<file path="src/rtl/calc_pkg.sv">
// rtl/calc_pkg.sv - shared mode/size codes, sequencer states and operand helpers
package calc_pkg;

   localparam logic [2:0] OP_FLOAT = 3'b000;
   localparam logic [2:0] OP_ARITH = 3'b001;
   localparam logic [2:0] OP_SHIFT = 3'b010;
   localparam logic [2:0] OP_LOGIC = 3'b011;
   localparam logic [2:0] OP_STORE = 3'b100;
   localparam logic [2:0] OP_FETCH = 3'b101;

   localparam logic [1:0] SZ_16  = 2'd0;
   localparam logic [1:0] SZ_32  = 2'd1;
   localparam logic [1:0] SZ_64  = 2'd2;
   localparam logic [1:0] SZ_BAD = 2'd3;

   localparam int OPND_W = 64;

   typedef enum logic [2:0] {
      S_MODE  = 3'd0,
      S_SIZE  = 3'd1,
      S_OPA   = 3'd2,
      S_OPB   = 3'd3,
      S_ISSUE = 3'd4
   } state_t;

   function automatic logic [2:0] chunks_for_size(input logic [1:0] size);
      case (size)
         SZ_16:   return 3'd1;
         SZ_32:   return 3'd2;
         default: return 3'd4;
      endcase
   endfunction

   function automatic logic mode_is_illegal(input logic [2:0] op);
      return (op == 3'b110) || (op == 3'b111);
   endfunction

   function automatic logic mode_is_single(input logic [2:0] op);
      return (op == OP_STORE) || (op == OP_FETCH);
   endfunction

   // Only the integer modes carry two's-complement operands.
   function automatic logic mode_is_signed(input logic [2:0] op);
      return (op == OP_ARITH) || (op == OP_SHIFT) || (op == OP_LOGIC);
   endfunction

   function automatic logic [OPND_W-1:0] sign_extend(input logic [OPND_W-1:0] v,
                                                     input logic [1:0] size);
      case (size)
         SZ_16:   return {{48{v[15]}}, v[15:0]};
         SZ_32:   return {{32{v[31]}}, v[31:0]};
         default: return v;
      endcase
   endfunction

endpackage

</file>
<file path="src/rtl/btn_debounce.sv">
// rtl/btn_debounce.sv - 2-flop synchroniser, saturating stability counter, single press pulse
module btn_debounce #(
   parameter int DEB_CYCLES = 16
) (
   input  logic clk,
   input  logic rst,
   input  logic btn,
   output logic press
);

   localparam int CW = $clog2(DEB_CYCLES + 1);
   localparam logic [CW-1:0] CNT_MAX  = CW'(DEB_CYCLES);
   localparam logic [CW-1:0] CNT_LAST = CW'(DEB_CYCLES - 1);

   logic          sync1;
   logic          sync2;
   logic [CW-1:0] cnt;

   always_ff @(posedge clk) begin
      if (rst) begin
         sync1 <= 1'b0;
         sync2 <= 1'b0;
         cnt   <= '0;
         press <= 1'b0;
      end else begin
         sync1 <= btn;
         sync2 <= sync1;
         // Saturation at CNT_MAX keeps a held button from re-firing.
         if (!sync2)
            cnt <= '0;
         else if (cnt != CNT_MAX)
            cnt <= cnt + 1'b1;
         press <= sync2 && (cnt == CNT_LAST);
      end
   end

endmodule

</file>
<file path="src/rtl/calc_input_sequencer.sv">
// rtl/calc_input_sequencer.sv - button-driven mode/size/operand entry; CALC_SIGN_EXTEND_EN enables operand sign extension
module calc_input_sequencer #(
   parameter int DEB_CYCLES = 16,
   parameter int SW_W       = 16
) (
   input  logic            clk,
   input  logic            rst,
   input  logic [SW_W-1:0] sw,
   input  logic            btn,
   output logic [2:0]      operation,
   output logic [1:0]      in_size,
   output logic [63:0]     opa,
   output logic [63:0]     opb,
   output logic            req_valid,
   input  logic            req_ready,
   output logic [2:0]      stage,
   output logic            err
);
   import calc_pkg::*;

   state_t      state;
   state_t      state_n;
   logic [2:0]  op_n;
   logic [1:0]  size_n;
   logic [63:0] opa_n;
   logic [63:0] opb_n;
   logic [1:0]  chunk;
   logic [1:0]  chunk_n;
   logic        err_n;
   logic        press;
   logic        last_chunk;

   btn_debounce #(
      .DEB_CYCLES(DEB_CYCLES)
   ) u_btn_debounce (
      .clk  (clk),
      .rst  (rst),
      .btn  (btn),
      .press(press)
   );

   assign last_chunk = ({1'b0, chunk} == (chunks_for_size(in_size) - 3'd1));
   assign req_valid  = (state == S_ISSUE);
   assign stage      = state;

   always_comb begin
      state_n = state;
      op_n    = operation;
      size_n  = in_size;
      opa_n   = opa;
      opb_n   = opb;
      chunk_n = chunk;
      err_n   = 1'b0;

      case (state)
         S_MODE: begin
            if (press) begin
               op_n = sw[2:0];
               if (mode_is_illegal(sw[2:0]))
                  err_n = 1'b1;
               else
                  state_n = S_SIZE;
            end
         end
         S_SIZE: begin
            if (press) begin
               size_n = sw[1:0];
               if (sw[1:0] == SZ_BAD) begin
                  err_n = 1'b1;
               end else begin
                  opa_n   = '0;
                  opb_n   = '0;
                  chunk_n = '0;
                  state_n = S_OPA;
               end
            end
         end
         S_OPA: begin
            if (press) begin
               opa_n[chunk*SW_W +: SW_W] = sw;
               if (last_chunk) begin
`ifdef CALC_SIGN_EXTEND_EN
                  if (mode_is_signed(operation))
                     opa_n = sign_extend(opa_n, in_size);
`endif
                  chunk_n = '0;
                  state_n = mode_is_single(operation) ? S_ISSUE : S_OPB;
               end else begin
                  chunk_n = chunk + 2'd1;
               end
            end
         end
         S_OPB: begin
            if (press) begin
               opb_n[chunk*SW_W +: SW_W] = sw;
               if (last_chunk) begin
`ifdef CALC_SIGN_EXTEND_EN
                  if (mode_is_signed(operation))
                     opb_n = sign_extend(opb_n, in_size);
`endif
                  chunk_n = '0;
                  state_n = S_ISSUE;
               end else begin
                  chunk_n = chunk + 2'd1;
               end
            end
         end
         // Presses are deliberately ignored while the request is pending.
         S_ISSUE: begin
            if (req_ready)
               state_n = S_MODE;
         end
         default: state_n = S_MODE;
      endcase
   end

   always_ff @(posedge clk) begin
      if (rst) begin
         state     <= S_MODE;
         operation <= '0;
         in_size   <= '0;
         opa       <= '0;
         opb       <= '0;
         chunk     <= '0;
         err       <= 1'b0;
      end else begin
         state     <= state_n;
         operation <= op_n;
         in_size   <= size_n;
         opa       <= opa_n;
         opb       <= opb_n;
         chunk     <= chunk_n;
         err       <= err_n;
      end
   end

endmodule

</file>
<file path="config.mk">
export PLATFORM = ihp-sg13g2
export DESIGN_NAME = calc_input_sequencer
export DESIGN_NICKNAME = d
export VERILOG_FILES = /design/src/rtl/calc_pkg.sv /design/src/rtl/btn_debounce.sv /design/src/rtl/calc_input_sequencer.sv
export SDC_FILE = /design/constraint.sdc
export NUM_CORES = 1
export LEC_CHECK = 0
export ABC_AREA = 1
export BUFFER_PORTS_ARGS = -buffer_cell sg13g2_buf_2
export CORE_UTILIZATION = 54
export DETAILED_ROUTE_END_ITERATION = 12
export GPL_TIMING_DRIVEN = 0
export PLACE_DENSITY = 0.8
export SYNTH_ARGS = -nofsm -noshare
export SYNTH_HDL_FRONTEND = slang
export SYNTH_HIERARCHICAL = 1
export SYNTH_SLANG_ARGS = --single-unit
</file>
<file path="constraint.sdc">
create_clock -name clk -period 1.85 [get_ports clk]
set_input_delay 0.0925 -clock clk [delete_from_list [all_inputs] [get_ports clk]]
set_output_delay 0.0925 -clock clk [all_outputs]
set_load 0.03 [all_outputs]
</file>
-- Word level (Yosys, flattened, before mapping)
Cells that the tools add are included.
- flip-flop bits (word level): 147
- bits in latches: 0
- RAM bits: 0
- bits in read-only memories: 0
- input bits: 20
- output and inout bits: 138
- word-level logic and storage cells: 87
- memories kept: 0
- add/subtract/negate cells: 4
- multiply operators: 0
- divide/modulo/power cells: 0
- $lt $le $gt $ge: 0
- eq/ne operators: 23
- shifts and indexed selects: 2
- muxes and demuxes: 30
- bitwise logic cells: 1
- reductions and logical operators: 16
- operators by type and width (kind ; number):
    $mux W64 ; 4
    $pmux W64 S2 ; 2
    $bwmux W64 ; 2
    $shift A16 B34 Y64 const A ; 1
    $shiftx A16 B34 Y64 ; 1
    $neg A6 Y34 ; 1
    $mux W3 ; 10
    $eq A3 B3 Y1 const B ; 5
    $pmux W3 S5 ; 1
    $ne A2 B1 Y1 const B ; 6
    $reduce_and A4 Y1 ; 3
    $reduce_and A9 Y1 ; 1
    $mux W2 ; 4
    $ne A2 B2 Y1 const B ; 4
    $eq A3 B2 Y1 const B ; 2
    $pmux W3 S2 ; 1
    $reduce_bool A2 Y1 ; 3
    $add A5 B1 Y5 const B ; 1
    $eq A5 B4 Y1 const B ; 1
    $ne A5 B5 Y1 const B ; 1
    $mux W1 ; 4
    $pmux W2 S2 ; 1
    $reduce_and A2 Y1 ; 2
    $reduce_or A2 Y1 ; 2
    other kinds (12) ; 13

-- Longest topological paths before layout
Gate-level depths: netlist (run 1).
- depth in word-level cells: 7
- depth in mapped cells: 11
- gate-level depth less buffers: 9

-- Cells and area by module
The synthesis (run 1) kept the hierarchy.
- by module, submodules not included (module ; instances ; cells an instance ; area each (µm²)):
    calc_input_sequencer ; 1 ; 884 ; 13192.5
    btn_debounce ; 1 ; 38 ; 647.7

-- Worst setup path before layout (run 1)
No wires, ideal clock.
- path type: reg2reg
- from: register state[0], in the netlist stage[0]
- to: register state[1], in the netlist stage[1]
- arrival: 1098 ps
- data required time: 1729 ps
- slack: 631 ps
- stages on the path, launching flop included: 11
- buffers on the path: 1
- period minus slack after synthesis: 1219 ps
- path through: dfrbpq_1 -> buf_8 -> nor2_2 -> inv_2 -> nor2_1 -> nand2b_1 -> nand2_1 -> nor2_1 -> nand3_1 -> nand2_1 -> nor2_1
- word-level cells in the longest chain between the ends: 3
- elaborated cells on any way between the ends: 16
- ends and longest elaborated chain (what ; RTL line ; source):
    start, declared ; calc_input_sequencer.sv:21 ; state_t state;
    start signal, assigned ; calc_input_sequencer.sv:127 ; state <= state_n;
    $eq A3 B3 Y1 (*) ; - ;
    net req_valid ; calc_input_sequencer.sv:14 ; output logic req_valid,
    $ne A2 B1 Y1 (no line) ; - ;
    $reduce_and A9 Y1 (no line) ; - ;
The timed path passes the listed nets; every way through them passes the cells marked *.
A chain may end at the register's enable or synchronous reset.

-- Worst setup path after layout (run 1)
- from: register state[0], in the netlist stage[0]
- to: register opb[16]
- word-level cells in the longest chain between the ends: 3
- elaborated cells on any way between the ends: 8
- ends and longest elaborated chain (what ; RTL line ; source):
    $eq A3 B2 Y1 or $eq A3 B1 Y1 (tied branches) ; calc_input_sequencer.sv:55 ; case (state)
    $ne A2 B1 Y1 (no line), or another cell as far along ; - ;
    $reduce_and A4 Y1 (no line) ; - ;
    end signal, assigned ; calc_input_sequencer.sv:131 ; opb <= opb_n;
    end, declared ; calc_input_sequencer.sv:13 ; output logic [63:0] opb,
Parallel ways exist; a longest one is shown, timed or not.

==> results of run 1 <==
## cells in the mapped netlist
library cell and n:
sg13g2_xnor2_1 2, sg13g2_buf_4 5, sg13g2_buf_8 12, sg13g2_a22oi_1 1, sg13g2_a21oi_1 80, sg13g2_nor2_1 95, sg13g2_inv_2 6, sg13g2_nand2_1 229
sg13g2_nor3_2 4, sg13g2_inv_4 3, sg13g2_nand2b_1 3, sg13g2_buf_2 30, sg13g2_tiehi 2, sg13g2_nor2_2 9, sg13g2_nand3_1 70, sg13g2_nor2b_1 68
sg13g2_nand4_1 66, sg13g2_o21ai_1 9, sg13g2_nand2_2 8, sg13g2_dfrbpq_1 147, sg13g2_nor3_1 4, sg13g2_buf_1 29, sg13g2_nand2b_2 1, sg13g2_inv_1 39
## per-stage QoR
step / hold slack [ns] / util (%)
after floorplan: 0.145 / -
after global placement: 0.236 / 66.0
after detailed placement: 0.238 / 67.9
after CTS: 0.00187 / 75.5
after global routing: 0.0351 / 75.5
final: 0.0321 / 75.5
## state kept, by name, summed over array words and instances, names as in the netlist
signal	count
opa	64
opb	64
u_btn_debounce/cnt	5
operation	3
stage	3
chunk	2
in_size	2
err	1
u_btn_debounce/press	1
u_btn_debounce/sync1	1
u_btn_debounce/sync2	1
## layer usage
layer	share of wire (%)	wire (um)	vias to the layer above	GRT usage [%]
Metal1	-	-	3868	-
Metal2	50	17700	3478	32.4
Metal3	42	14900	432	18.5
Metal4	7.6	2700	10	0.323
Metal5	0.18	63	-	0
## cell families (layout without fill, tap and decap cells)
| kind of cell | count (synthesis) | in the layout | share of synthesized area [%] |
|---|---|---|---|
| XOR/XNOR | 2 | 2 | 0.210 |
| flip-flops | 147 | 147 | 52.0 |
| buffers and inverters | 124 | 424 | 8.14 |
| AND/OR/NAND/NOR | 557 | 557 | 33.6 |
| other | 2 | 147 | 0.105 |
| AO/OA/AOI/OAI | 90 | 90 | 5.91 |
## cell type report
cell class / count / area [um2] / share of cell area, %
repair buffers: 238 / 2180 / 11.7
clock inverters: 13 / 70.8 / 0.380
clock buffers: 49 / 1500 / 8.07
flip-flops and latches: 147 / 7200 / 38.6
multi-input cells: 649 / 5500 / 29.5
tie cells: 147 / 1070 / 5.72
plain buffers: 76 / 838 / 4.50
inverters: 48 / 288 / 1.55
## tightest hold or removal path: stages
cell	delay, ns
sg13g2_buf_2	0.12
sg13g2_nand3_1	0.07
sg13g2_a21oi_1	0.07
## worst max path at each step
| stage | startpoint | to | slack, ns | cells after the start |
|---|---|---|---|---|
| floorplan | stage[0]$_SDFFE_PP0P_ | stage[1]$_SDFFE_PP0P_ | 0.63 | 10 |
| global placement | stage[1]$_SDFFE_PP0P_ | opb[25]$_SDFFE_PP0P_ | 0.58 | 9 |
| detailed placement | stage[0]$_SDFFE_PP0P_ | opb[18]$_SDFFE_PP0P_ | 0.04 | 12 |
| CTS | stage[0]$_SDFFE_PP0P_ | chunk[1]$_SDFFE_PP0P_ | 0.02 | 12 |
| global route | stage[0]$_SDFFE_PP0P_ | chunk[1]$_SDFFE_PP0P_ | 0.04 | 12 |
| finish | stage[0]$_SDFFE_PP0P_ | opb[16]$_SDFFE_PP0P_ | 0.17 | 12 |
## power by group through the flow
| stage | clock network [uW] | logic, uW | registers (uW) |
|---|---|---|---|
| final | 3700 | 186 | 4310 |
| after global routing | 3900 | 204 | 4310 |
| after CTS | 3730 | 174 | 4310 |
| after detailed placement | 0 | 151 | 4340 |
| after global placement | 0 | 140 | 4340 |
| after floorplan | 0 | 78.7 | 4340 |
## what timing repair did
item,CTS,global route
hold buffers,18,0
setup endpoints to repair,0,19
hold endpoints to repair,32,0
resized for setup,0,2
==> results.txt, run 1 <==
----------------------------------------------------
[CTS]
  Clock buffer count from CTS ... 49
  Depth of the CTS H-tree ... 5
  CTS tree ... built
  Clock-pin slew on the worst setup and hold paths ... approximately 0.030 ns
  Clock Latency Late Sink ... between 0.3 and 0.4 ns
  Root buffer cell ... sg13g2_buf_8
  Buffer depth of the longest clock path ... 3
  Number of sinks driven by the clock tree ... roughly 150
  Post-CTS Setup Inserts ... 0

[Place]
  Post-Place Worst Slack ... approximately 0.044 ns
  Placer Congestion ... 0.579
  Port buffer count ... approximately 160
  Placed cell areas ... 16800 um2
  # placed instances ... about 1300
  Detailed-placement wirelength estimate ... between 20000 and 30000 um

[Finish]
  Net total in the final layout ... 1376
  Most common cell after layout, fill and taps aside ... sg13g2_nand2_1
  Area overhead of the layout relative to synthesis ... 34.7%
  Share of cells above drive strength 1 ... about a fifth
  Commonest cells after routing, fill and taps aside ... 229 x sg13g2_nand2_1, 188 x sg13g2_buf_2, 147 x sg13g2_dfrbpq_1, 147 x sg13g2_tiehi, 95 x sg13g2_nor2_1
  Design area ... 18600 um2
  # diodes ... 0
  Cell Count, Final, Fillers Out ... ~1400
  Final-layout fill cell count ... between 1000 and 1500

[Power]
  Net switching power figure ... approximately 1200 uW
  Relative contribution of sequential cells to total power ... a little over half
  Switching share of power ... between 15 and 20%
  Relative contribution of the clock network to total power ... 45.1%
  Cell internal power dissipation ... 6940 uW
  Gate power share ... under 10%
  Pwr Density ... approximately 440 nW/um2
  Total power after layout ... 8190 uW
  Worst supply voltage drop on vdd ... 14.7 mV
  Static leakage ... between 0.4 and 0.5 uW

[Route]
  DR vias ... just under 8000
  Drt total wl ... about 35000 um
  Total DRC errors in the routed layout ... 0
  Detailed-routing iteration count for the pre-antenna-repair pass ... 5
  Number of DRC markers in iteration 0 ... ~470
  Remaining antenna violation count ... 0
  Via density ... around 5.7
  Routed wire per std cell ... 25.8 um

[Global routing]
  Global-route wire length before repair ... 54200 um
  Global route total overflow ... 0
  Antenna violations before repair ... 0
  Via count of the first global-routing pass ... between 7000 and 8000
  Largest net degree at the start of global routing ... 17
  Global routing usage summed across all routing layers ... approximately an eighth

[STA]
  Post-Route Setup TNS ... 0 ns
  Worst slew margin relative to its limit ... between 90% and 100%
  Max-slew violation count ... 0
  Hold Fails Final Rpt ... 0
  Worst slew pin tran ... 0.243 ns
  Setup violations, final ... 0
  Share of the cycle needed by the critical path after routing ... between 90 and 100%
  Worst Skew ... about 0.021 ns
  Setup ws final ... between 0.15 and 0.2 ns
  Number of max-fanout violations in the final report ... 1
  Final Critical Period ... approximately 1.7 ns
  Setup repair after global routing missed its margin ... false
  Max frequency ... around 600 MHz

[Worst hold path]
  Cells on Worst Hold Path ... 3
  Hold EP ... opa[17]$_SDFFE_PP0P_
  Start point of the worst hold path ... sw[1]
  Worst hold path class ... in2reg

[Worst setup path]
  CP arrival ... between 1.5 and 2 ns
  Number of cells on the worst reg-to-reg path ... 12
  Largest stage delay on the critical path ... 0.19 ns
  Setup slack, reg-to-reg ... about 0.17 ns
  Worst R2R End ... opb[16]$_SDFFE_PP0P_
  FF-to-FF Start ... stage[0]$_SDFFE_PP0P_
  Largest delay share family, worst path ... buffers and inverters
  Crit-path most repeated cell ... sg13g2_buf_2
  Data required, critical path ... 2.09 ns
  Chain of cells forming the critical path ... buf_8 > buf_2 > nand2_2 > nor2_2 > nor3_2 > buf_4 > buf_8 > buf_2 > buf_2 > buf_1 > nand4_1 > nor2b_1
  WP buf/inv ... 7
  Kind of end point of the critical path ... flip-flop
  Worst Path Class, Setup ... reg2reg
  Crit-path slowest cell ... sg13g2_dfrbpq_1
  Critical Path Source Type ... flip-flop
  Crit path max fanout ... 8

[Synth]
  Post-synthesis sequential area ratio ... a little over half
  Mean area per synthesized cell ... between 15 and 20 um2
  Seq cells post-synth ... 147
  Count of distinct cell types in the synthesized netlist ... 24
  Post-synth design cell area ... around 14000 um2
  Synth top area share ... a little over half
  Synth area leaders ... sg13g2_dfrbpq_1 52%, sg13g2_nand2_1 12%, sg13g2_a21oi_1 5.2%, sg13g2_nand4_1 5.2%, sg13g2_nor2_1 5.0%
  Warning count from the yosys run ... 4
  Cell type with the largest total area after synthesis ... sg13g2_dfrbpq_1
  Instance count of the mapped netlist ... 922

[Outcome]
  Violations in the final reports ... fanout limit
  Outcome ... finished, violations left

[Flow run]
  Max-cap check violation count ... 0

[Floorplanning]
  Overall die height ... between 150 and 200 um
  X dimension of the die ... 195 um
  Top-level I/O count ... approximately 160
  Site Rows ... between 40 and 50
  Tap Cells ... 0
  Starting utilization of the core area ... between 50% and 60%
  Core Area ... 24700 um2
  Total die area ... about 38000 um2

----------------------------------------------------
No activity file was read; power rests on OpenSTA's default activity.
==> inputs of run 2 (changes only) <==
--- a/config.mk
+++ b/config.mk
@@ -5,12 +5,11 @@
 export SDC_FILE = /design/constraint.sdc
 export NUM_CORES = 1
 export LEC_CHECK = 0
-export ABC_AREA = 1
 export BUFFER_PORTS_ARGS = -buffer_cell sg13g2_buf_2
 export CORE_UTILIZATION = 54
 export DETAILED_ROUTE_END_ITERATION = 12
 export GPL_TIMING_DRIVEN = 0
-export PLACE_DENSITY = 0.8
+export PLACE_DENSITY = 0.81
 export SYNTH_ARGS = -nofsm -noshare
 export SYNTH_HDL_FRONTEND = slang
 export SYNTH_HIERARCHICAL = 1
==> run 2 against run 1 <==
  * The run still ends with fanout limit unresolved
  * Critical path depth is 4 lower
  * Largest cell class unchanged
  * Total power is 0.20% higher
  * Design area is 9.5% lower
==> results.txt, run 2 <==
----------------------------------------------------
[Place]
  Post-Place Worst Slack ... 0.203 ns (+0.159 ns)
  Placer Congestion ... 0.551 (-4.8%)
  Port buffer count ... 154 (-1.3%)
  Detailed-placement wirelength estimate ... 22500 um (-18%)

[Global routing]
  Global route total overflow ... 0 (unchanged)
  Global routing usage summed across all routing layers ... 11.3% (-1.1 points)
  Global-route wire length before repair ... 43700 um (-19%)
  Via count of the first global-routing pass ... 6129 (-19%)
  Antenna violations before repair ... 0 (unchanged)
  Largest net degree at the start of global routing ... 17 (unchanged)

[Worst setup path]
  Critical Path Source Type ... flip-flop
  Number of cells on the worst reg-to-reg path ... 8 (-4)
  CP arrival ... 1.95 ns (+0.03 ns)
  Chain of cells forming the critical path ... buf_4 > buf_1 > nand2_2 > nor4_2 > buf_2 > buf_1 > nand3_1 > a21oi_1
  Kind of end point of the critical path ... flip-flop
  FF-to-FF Start ... stage[0]$_SDFFE_PP0P_
  Largest stage delay on the critical path ... 0.34 ns (+0.15 ns)
  Setup slack, reg-to-reg ... 0.13 ns (-0.04 ns)
  WP buf/inv ... 4 (-3)
  Largest delay share family, worst path ... buffers and inverters
  Crit path max fanout ... 8 (unchanged)
  Worst Path Class, Setup ... reg2reg
  Crit-path most repeated cell ... sg13g2_buf_1
  Crit-path slowest cell ... sg13g2_nor4_2
  Worst R2R End ... opb[7]$_SDFFE_PP0P_
  Data required, critical path ... 2.09 ns (about the same)

[STA]
  Hold Fails Final Rpt ... 0 (unchanged)
  Post-Route Setup TNS ... 0 ns (unchanged)
  Share of the cycle needed by the critical path after routing ... 92.7% (+2.2 points)
  Worst Skew ... 0.00486 ns (-0.0165 ns)
  Setup repair after global routing missed its margin ... false
  Max-slew violation count ... 0 (unchanged)
  Worst slew pin tran ... 0.411 ns (+0.168 ns)
  Number of max-fanout violations in the final report ... 1 (unchanged)
  Worst Hold Margin ... 0.0422 ns (+0.0101 ns)
  Max frequency ... 583 MHz (-2.3%)
  Final Critical Period ... 1.72 ns (+0.0400 ns)
  Setup violations, final ... 0 (unchanged)
  Setup ws final ... 0.135 ns (-0.0400 ns)
  Worst slew margin relative to its limit ... 83.6% (-6.7 points)

[CTS]
  Clock Latency Late Sink ... 0.37 ns (about the same)
  CTS tree ... built
  Root buffer cell ... sg13g2_buf_8
  Clock-pin slew on the worst setup and hold paths ... 0.03 ns (about the same)
  Buffer depth of the longest clock path ... 3 (unchanged)
  Clock buffer count from CTS ... 49 (unchanged)
  Depth of the CTS H-tree ... 5 (unchanged)
  Post-cts sizing count ... 0 (unchanged)
  Number of sinks driven by the clock tree ... 147 (unchanged)

[Power]
  Total power after layout ... 8210 uW (+0.20%)
  Static leakage ... 0.461 uW (-6.2%)
  Pwr Density ... 487 nW/um2 (+11%)
  Worst supply voltage drop on vdd ... 4.97 mV (-66%)

[Synth]
  Synth top area share ... 58.7% (+6.7 points)
  Post-synth design cell area ... 12300 um2 (-11%)
  Post-synthesis sequential area ratio ... 58.7% (+6.7 points)
  Seq cells post-synth ... 147 (unchanged)
  Mean area per synthesized cell ... 18.5 um2 (+23%)
  Cell with the most instances after synthesis ... sg13g2_dfrbpq_1
  Warning count from the yosys run ... 4 (unchanged)
  Synth area leaders ... sg13g2_dfrbpq_1 59%, sg13g2_a21o_1 7.4%, sg13g2_a21oi_1 5.5%, sg13g2_nand3_1 5.3%, sg13g2_nor2_1 4.6%
  Cell types with the highest counts after synthesis ... 147 x sg13g2_dfrbpq_1, 78 x sg13g2_nor2_1, 75 x sg13g2_nand2_1, 74 x sg13g2_a21oi_1
  Dominant synthesized flop cell ... sg13g2_dfrbpq_1
  Count of distinct cell types in the synthesized netlist ... 35 (+46%)
  Cell type with the largest total area after synthesis ... sg13g2_dfrbpq_1
  Instance count of the mapped netlist ... 662 (-28%)

[Finish]
  Final-layout fill cell count ... 914 (-22%)
  Share of cells above drive strength 1 ... 24.2% (+3.4 points)
  Most common cell after layout, fill and taps aside ... sg13g2_buf_2
  Multi-input gate area in the final layout ... 4290 um2 (-22%)
  Net total in the final layout ... 1090 (-21%)
  Reg area ... 7200 um2 (unchanged)
  Largest registers ... opa x64, opb x64, u_btn_debounce/cnt x5
  # diodes ... 0 (unchanged)
  Commonest cells after routing, fill and taps aside ... 163 x sg13g2_buf_2, 147 x sg13g2_dfrbpq_1, 147 x sg13g2_tiehi
  Area overhead of the layout relative to synthesis ... 37.6%

[Worst hold path]
  Start point of the worst hold path ... sw[0]
  Worst hold path class ... in2reg
  Cells on Worst Hold Path ... 4 (+1)
  Hold EP ... opa[48]$_SDFFE_PP0P_

[Floorplanning]
  X dimension of the die ... 186 um (-4.8%)
  Core Area ... 22100 um2 (-10%)
  Total die area ... 34500 um2 (-9.4%)
  Overall die height ... 186 um (-4.8%)
  Site Rows ... 39 (-4.9%)
  Starting utilization of the core area ... 55.4% (-0.66 points)
  Tap Cells ... 0 (unchanged)
  Top-level I/O count ... 158 (unchanged)

[Route]
  Remaining antenna violation count ... 0 (unchanged)
  Drt total wl ... 29300 um (-17%)
  Routed wire per std cell ... 27.1 um (+5.0%)
  Total DRC errors in the routed layout ... 0 (unchanged)
  DR vias ... 5981 (-23%)
  Number of DRC markers in iteration 0 ... 321 (-31%)
  Via density ... 5.53 (-2.9%)
  Detailed-routing iteration count for the pre-antenna-repair pass ... 6 (+1)

[Outcome]
  Violations in the final reports ... fanout limit
  Outcome ... finished, violations left

[Flow run]
  Max-cap check violation count ... 0 (unchanged)

----------------------------------------------------
run 2: cell count changes after synthesis, moves of 12 or more:
| cell | before | now |
|---|---|---|
| sg13g2_nand2b_1 | 3 | 20 |
| sg13g2_buf_2 | 30 | 9 |
| sg13g2_nor2b_1 | 68 | 5 |
| sg13g2_buf_4 | 5 | 17 |
| sg13g2_inv_1 | 39 | 6 |
| sg13g2_nor2_1 | 95 | 78 |
| sg13g2_buf_1 | 29 | 15 |
| sg13g2_a21o_1 | 0 | 71 |
| sg13g2_nand2_1 | 229 | 75 |
| sg13g2_nand4_1 | 66 | 3 |
run 2: routing by layer:
layer	wire length, um	vias up	GRT usage, %
Metal2	15400	2751	28.7
Metal5	9	-	0
Metal4	1220	2	0.547
Metal3	12700	169	17.2
Metal1	-	3059	-
run 2: power by group:
group / internal (uW) / switching, uW
clock: 2580 / 1140
combinational: 56.4 / 124
sequential: 4310 / 0.841
run 2: worst max-delay path by stage:
stage	start	to	slack (ns)	cells after the start
6_report	stage[0]$_SDFFE_PP0P_	opb[7]$_SDFFE_PP0P_	0.13	8
5_1_grt	stage[0]$_SDFFE_PP0P_	opb[7]$_SDFFE_PP0P_	0.02	8
4_1_cts	stage[0]$_SDFFE_PP0P_	opb[15]$_SDFFE_PP0P_	0.16	8
3_5_place_dp	rst	opb[62]$_SDFFE_PP0P_	0.20	9
3_3_place_gp	stage[0]$_SDFFE_PP0P_	opb[11]$_SDFFE_PP0P_	0.51	6
2_1_floorplan	stage[1]$_SDFFE_PP0P_	opb[18]$_SDFFE_PP0P_	0.65	7
run 2: layout make-up:
class | count | area share, %
plain buffers | 51 | 4.25
clock buffers | 49 | 8.91
clock inverters | 13 | 0.419
inverters | 7 | 0.237
multi-input cells | 455 | 25.4
flip-flops and latches | 147 | 42.7
tie cells | 147 | 6.32
repair buffers | 212 | 11.7
run 2: worst register-to-register path: stages, from the launching register on:
cell	delay (ns)
sg13g2_dfrbpq_1	0.23
sg13g2_buf_4	0.13
sg13g2_buf_1	0.17
sg13g2_nand2_2	0.11
sg13g2_nor4_2	0.34
sg13g2_buf_2	0.20
sg13g2_buf_1	0.17
sg13g2_nand3_1	0.14
sg13g2_a21oi_1	0.11
run 2: stage by stage:
stage	utilization (%)	instances	instance area, um2
floorplan	-	807	13300
global placement	66.4	961	14700
detailed placement	67.6	998	15000
CTS	76.1	1078	16900
global route	76.2	1081	16900
finish	76.2	1081	16900
run 2: cells by family after synthesis:
kind of cell	after synthesis	synth area share [%]
AOI/OAI and AO/OA	162	14.6
xor gates and xnor gates	4	0.473
buffers and inverters	58	6.17
DFF	147	58.7
muxes	1	0.148
other	2	0.118
and+or+nand+nor	288	19.8
run 2: what timing repair did:
item	4_1_cts	5_1_grt
endpoints found under the hold margin	66	0
setup buffers	0	3
hold buffers	18	0
setup endpoints to repair	0	6
==> inputs of run 3 (changes only) <==
--- a/config.mk
+++ b/config.mk
@@ -6,10 +6,12 @@
 export NUM_CORES = 1
 export LEC_CHECK = 0
 export BUFFER_PORTS_ARGS = -buffer_cell sg13g2_buf_2
-export CORE_UTILIZATION = 54
+export CELL_PAD_IN_SITES_DETAIL_PLACEMENT = 1
+export CELL_PAD_IN_SITES_GLOBAL_PLACEMENT = 1
+export CORE_UTILIZATION = 47
 export DETAILED_ROUTE_END_ITERATION = 12
 export GPL_TIMING_DRIVEN = 0
-export PLACE_DENSITY = 0.81
+export PLACE_DENSITY_LB_ADDON = 0.1
 export SYNTH_ARGS = -nofsm -noshare
 export SYNTH_HDL_FRONTEND = slang
 export SYNTH_HIERARCHICAL = 1
==> run 3 against run 2 <==
  * The run still ends with fanout limit unresolved
  * Flip-flop and latch count is the same
  * Highest routed layer unchanged
  * Register-to-register slack got worse by 0.02 ns
  * Die area is 12% higher
  * First-iteration DRC count increased by 22%
  * Sequential share of layout area shrank 0.096 points
  * Sequential power is essentially flat
  * Fmax decreased by 1.0%
  * Combinational power increased by 4%
  * Critical path type unchanged
  * Hold slack got worse by 0.024 ns
  * Worst setup slack worse by 0.017 ns
  * Total power rose by 0.28%
  * Clock power hardly changed
==> results.txt, run 3 (synthesized netlist as in run 2, its figures left out) <==
----------------------------------------------------
[Global routing]
  Global route total overflow ... 0 (unchanged)
  Global routing usage summed across all routing layers ... 11.6% (+0.27 points)
  Global-route wire length before repair ... 50400 um (+15%)
  Antenna violations before repair ... 0 (unchanged)
  Via count of the first global-routing pass ... 6465 (+5.5%)
  Largest net degree at the start of global routing ... 17 (unchanged)

[STA]
  Worst slew margin relative to its limit ... 88.4% (+4.8 points)
  Max-slew violation count ... 0 (unchanged)
  Setup repair after global routing missed its margin ... true
  Share of the cycle needed by the critical path after routing ... 93.7% (+0.94 points)
  Hold Fails Final Rpt ... 0 (unchanged)
  Worst Skew ... 0.00907 ns (+0.00421 ns)
  Number of max-fanout violations in the final report ... 1 (unchanged)
  Setup ws final ... 0.117 ns (-0.0174 ns)
  Max frequency ... 577 MHz (-1.0%)
  Setup violations, final ... 0 (unchanged)
  Worst Hold Margin ... 0.0181 ns (-0.0241 ns)
  Worst slew pin tran ... 0.292 ns (-0.119 ns)
  Final Critical Period ... 1.73 ns (+0.0174 ns)

[Place]
  Detailed-placement wirelength estimate ... 25700 um (+14%)
  Placed cell areas ... 15000 um2 (unchanged)
  Post-Place Worst Slack ... 0.111 ns (-0.0924 ns)
  Port buffer count ... 154 (unchanged)
  Placer Congestion ... 0.553 (+0.22%)

[CTS]
  Clock Latency Late Sink ... 0.37 ns (about the same)
  Clock-pin slew on the worst setup and hold paths ... 0.03 ns (about the same)
  Clock buffer count from CTS ... 49 (unchanged)
  Number of sinks driven by the clock tree ... 147 (unchanged)
  Buffer depth of the longest clock path ... 3 (unchanged)
  Root buffer cell ... sg13g2_buf_8
  CTS tree ... built
  Depth of the CTS H-tree ... 5 (unchanged)
  Post-cts sizing count ... 0 (unchanged)

[Finish]
  Share of cells above drive strength 1 ... 24.3% (+0.095 points)
  # diodes ... 0 (unchanged)
  Most common cell after layout, fill and taps aside ... sg13g2_buf_2
  Largest registers ... opa x64, opb x64, u_btn_debounce/cnt x5
  Area overhead of the layout relative to synthesis ... 37.9%
  Design area ... 16900 um2 (+0.23%)
  Net total in the final layout ... 1094 (+0.37%)
  Commonest cells after routing, fill and taps aside ... 164 x sg13g2_buf_2, 147 x sg13g2_dfrbpq_1, 147 x sg13g2_tiehi

[Route]
  Routed wire per std cell ... 31.1 um (+15%)
  Metal4 wire len ... 768 um (-37%)
  Metal3 Routed Length ... 13700 um (+7.5%)
  Drt total wl ... 33800 um (+15%)
  Wire length on Metal2 ... 19300 um (+26%)
  DR vias ... 6245 (+4.4%)
  Number of DRC markers in iteration 0 ... 392 (+22%)
  Detailed-routing iteration count for the pre-antenna-repair pass ... 4 (-2)
  Top Layer Used ... Metal5
  Total DRC errors in the routed layout ... 0 (unchanged)
  Remaining antenna violation count ... 0 (unchanged)
  Via density ... 5.76 (+4.0%)

[Worst setup path]
  Crit-path slowest cell ... sg13g2_dfrbpq_1
  Crit path max fanout ... 8 (unchanged)
  Worst Path Class, Setup ... reg2reg
  Largest stage delay on the critical path ... 0.26 ns (-0.08 ns)
  Kind of end point of the critical path ... flip-flop
  Number of cells on the worst reg-to-reg path ... 8 (unchanged)
  Data required, critical path ... 2.08 ns (about the same)
  Chain of cells forming the critical path ... buf_4 > buf_1 > nand3_1 > nor2_2 > buf_4 > buf_1 > nand3_1 > a21oi_1
  Critical Path Source Type ... flip-flop
  CP arrival ... 1.96 ns (about the same)

[Outcome]
  Violations in the final reports ... fanout limit
  Outcome ... finished, violations left

[Floorplanning]
  X dimension of the die ... 197 um (+5.8%)
  Site Rows ... 42 (+7.7%)
  Top-level I/O count ... 158 (unchanged)
  Core Area ... 25600 um2 (+16%)
  Total die area ... 38600 um2 (+12%)
  Tap Cells ... 0 (unchanged)
  Starting utilization of the core area ... 47.9% (-7.5 points)
  Overall die height ... 197 um (+5.8%)

[Power]
  Worst supply voltage drop on vdd ... 23.9 mV (+380%)
  Pwr Density ... 487 nW/um2 (about the same)
  Static leakage ... 0.545 uW (+18%)

[Worst hold path]
  Worst hold path class ... in2reg
  Cells on Worst Hold Path ... 3 (-1)

[Flow run]
  Max-cap check violation count ... 0 (unchanged)

----------------------------------------------------
==> run 3: changes by cell type in the layout (fill, tap and decap cells not counted) <==
cell,delta
sg13g2_buf_1,+3
sg13g2_buf_2,+1
sg13g2_buf_8,+1
sg13g2_dlygate4sd3_1,-1
==> run 3: final timing paths <==
kind                                    from                               to  slack [ns]
max reg2reg            stage[0]$_SDFFE_PP0P_             opb[61]$_SDFFE_PP0P_        0.12
min                                    sw[1]                   err$_SDFF_PP0_        0.02
max                    stage[0]$_SDFFE_PP0P_             opb[61]$_SDFFE_PP0P_        0.12
min reg2reg  u_btn_debounce/sync1$_SDFF_PP0_  u_btn_debounce/sync2$_SDFF_PP0_        0.26
==> run 3: metal layers <==
layer   vias up  global-route usage [%]
Metal3      145                    16.4
Metal1     3085                       -
Metal2     3013                    31.5
Metal4        2                  0.0917
Metal5        -                       0
==> run 3: worst max-delay path: cells and delay by family, from the launching register on <==
family	cells	cell delay (ns)
AOI/OAI and AO/OA	1	0.12
DFF	1	0.26
buffers and inverters	4	0.65
and+or+nand+nor	3	0.55
==> run 3: final cells by class <==
class,instances,area [um2]
Sequential cell,147,7200
Tie cell,147,1070
Clock inverter,13,70.8
Inverter,7,39.9
Timing Repair Buffer,216,2020
Clock buffer,49,1500
Buffer,51,717
Multi-Input combinational cell,455,4290
Fill cell,1632,8690
==> run 3: repair_timing <==
item                                    in CTS  in global routing
hold endpoints to repair                    61                  0
endpoints found under the setup margin       0                 17
setup buffers                                0                  8
hold buffers                                17                  0
==> run 3: power by group <==
| group | switching, uW | internal (uW) |
|---|---|---|
| clock network | 1150 | 2580 |
| logic | 132 | 55.3 |
| registers | 0.892 | 4310 |
==> run 3: through the flow <==
| step | cells | total power [uW] | setup TNS [ns] | utilization (%) |
|---|---|---|---|---|
| floorplan | 807 | 4430 | 0 | - |
| global placement | 961 | 4480 | 0 | 57.5 |
| detailed placement | 998 | 4500 | 0 | 58.5 |
| CTS | 1077 | 8230 | 0 | 65.8 |
| global route | 1085 | 8430 | -0.0559 | 66.1 |
| finish | 1085 | 8230 | 0 | 66.1 |
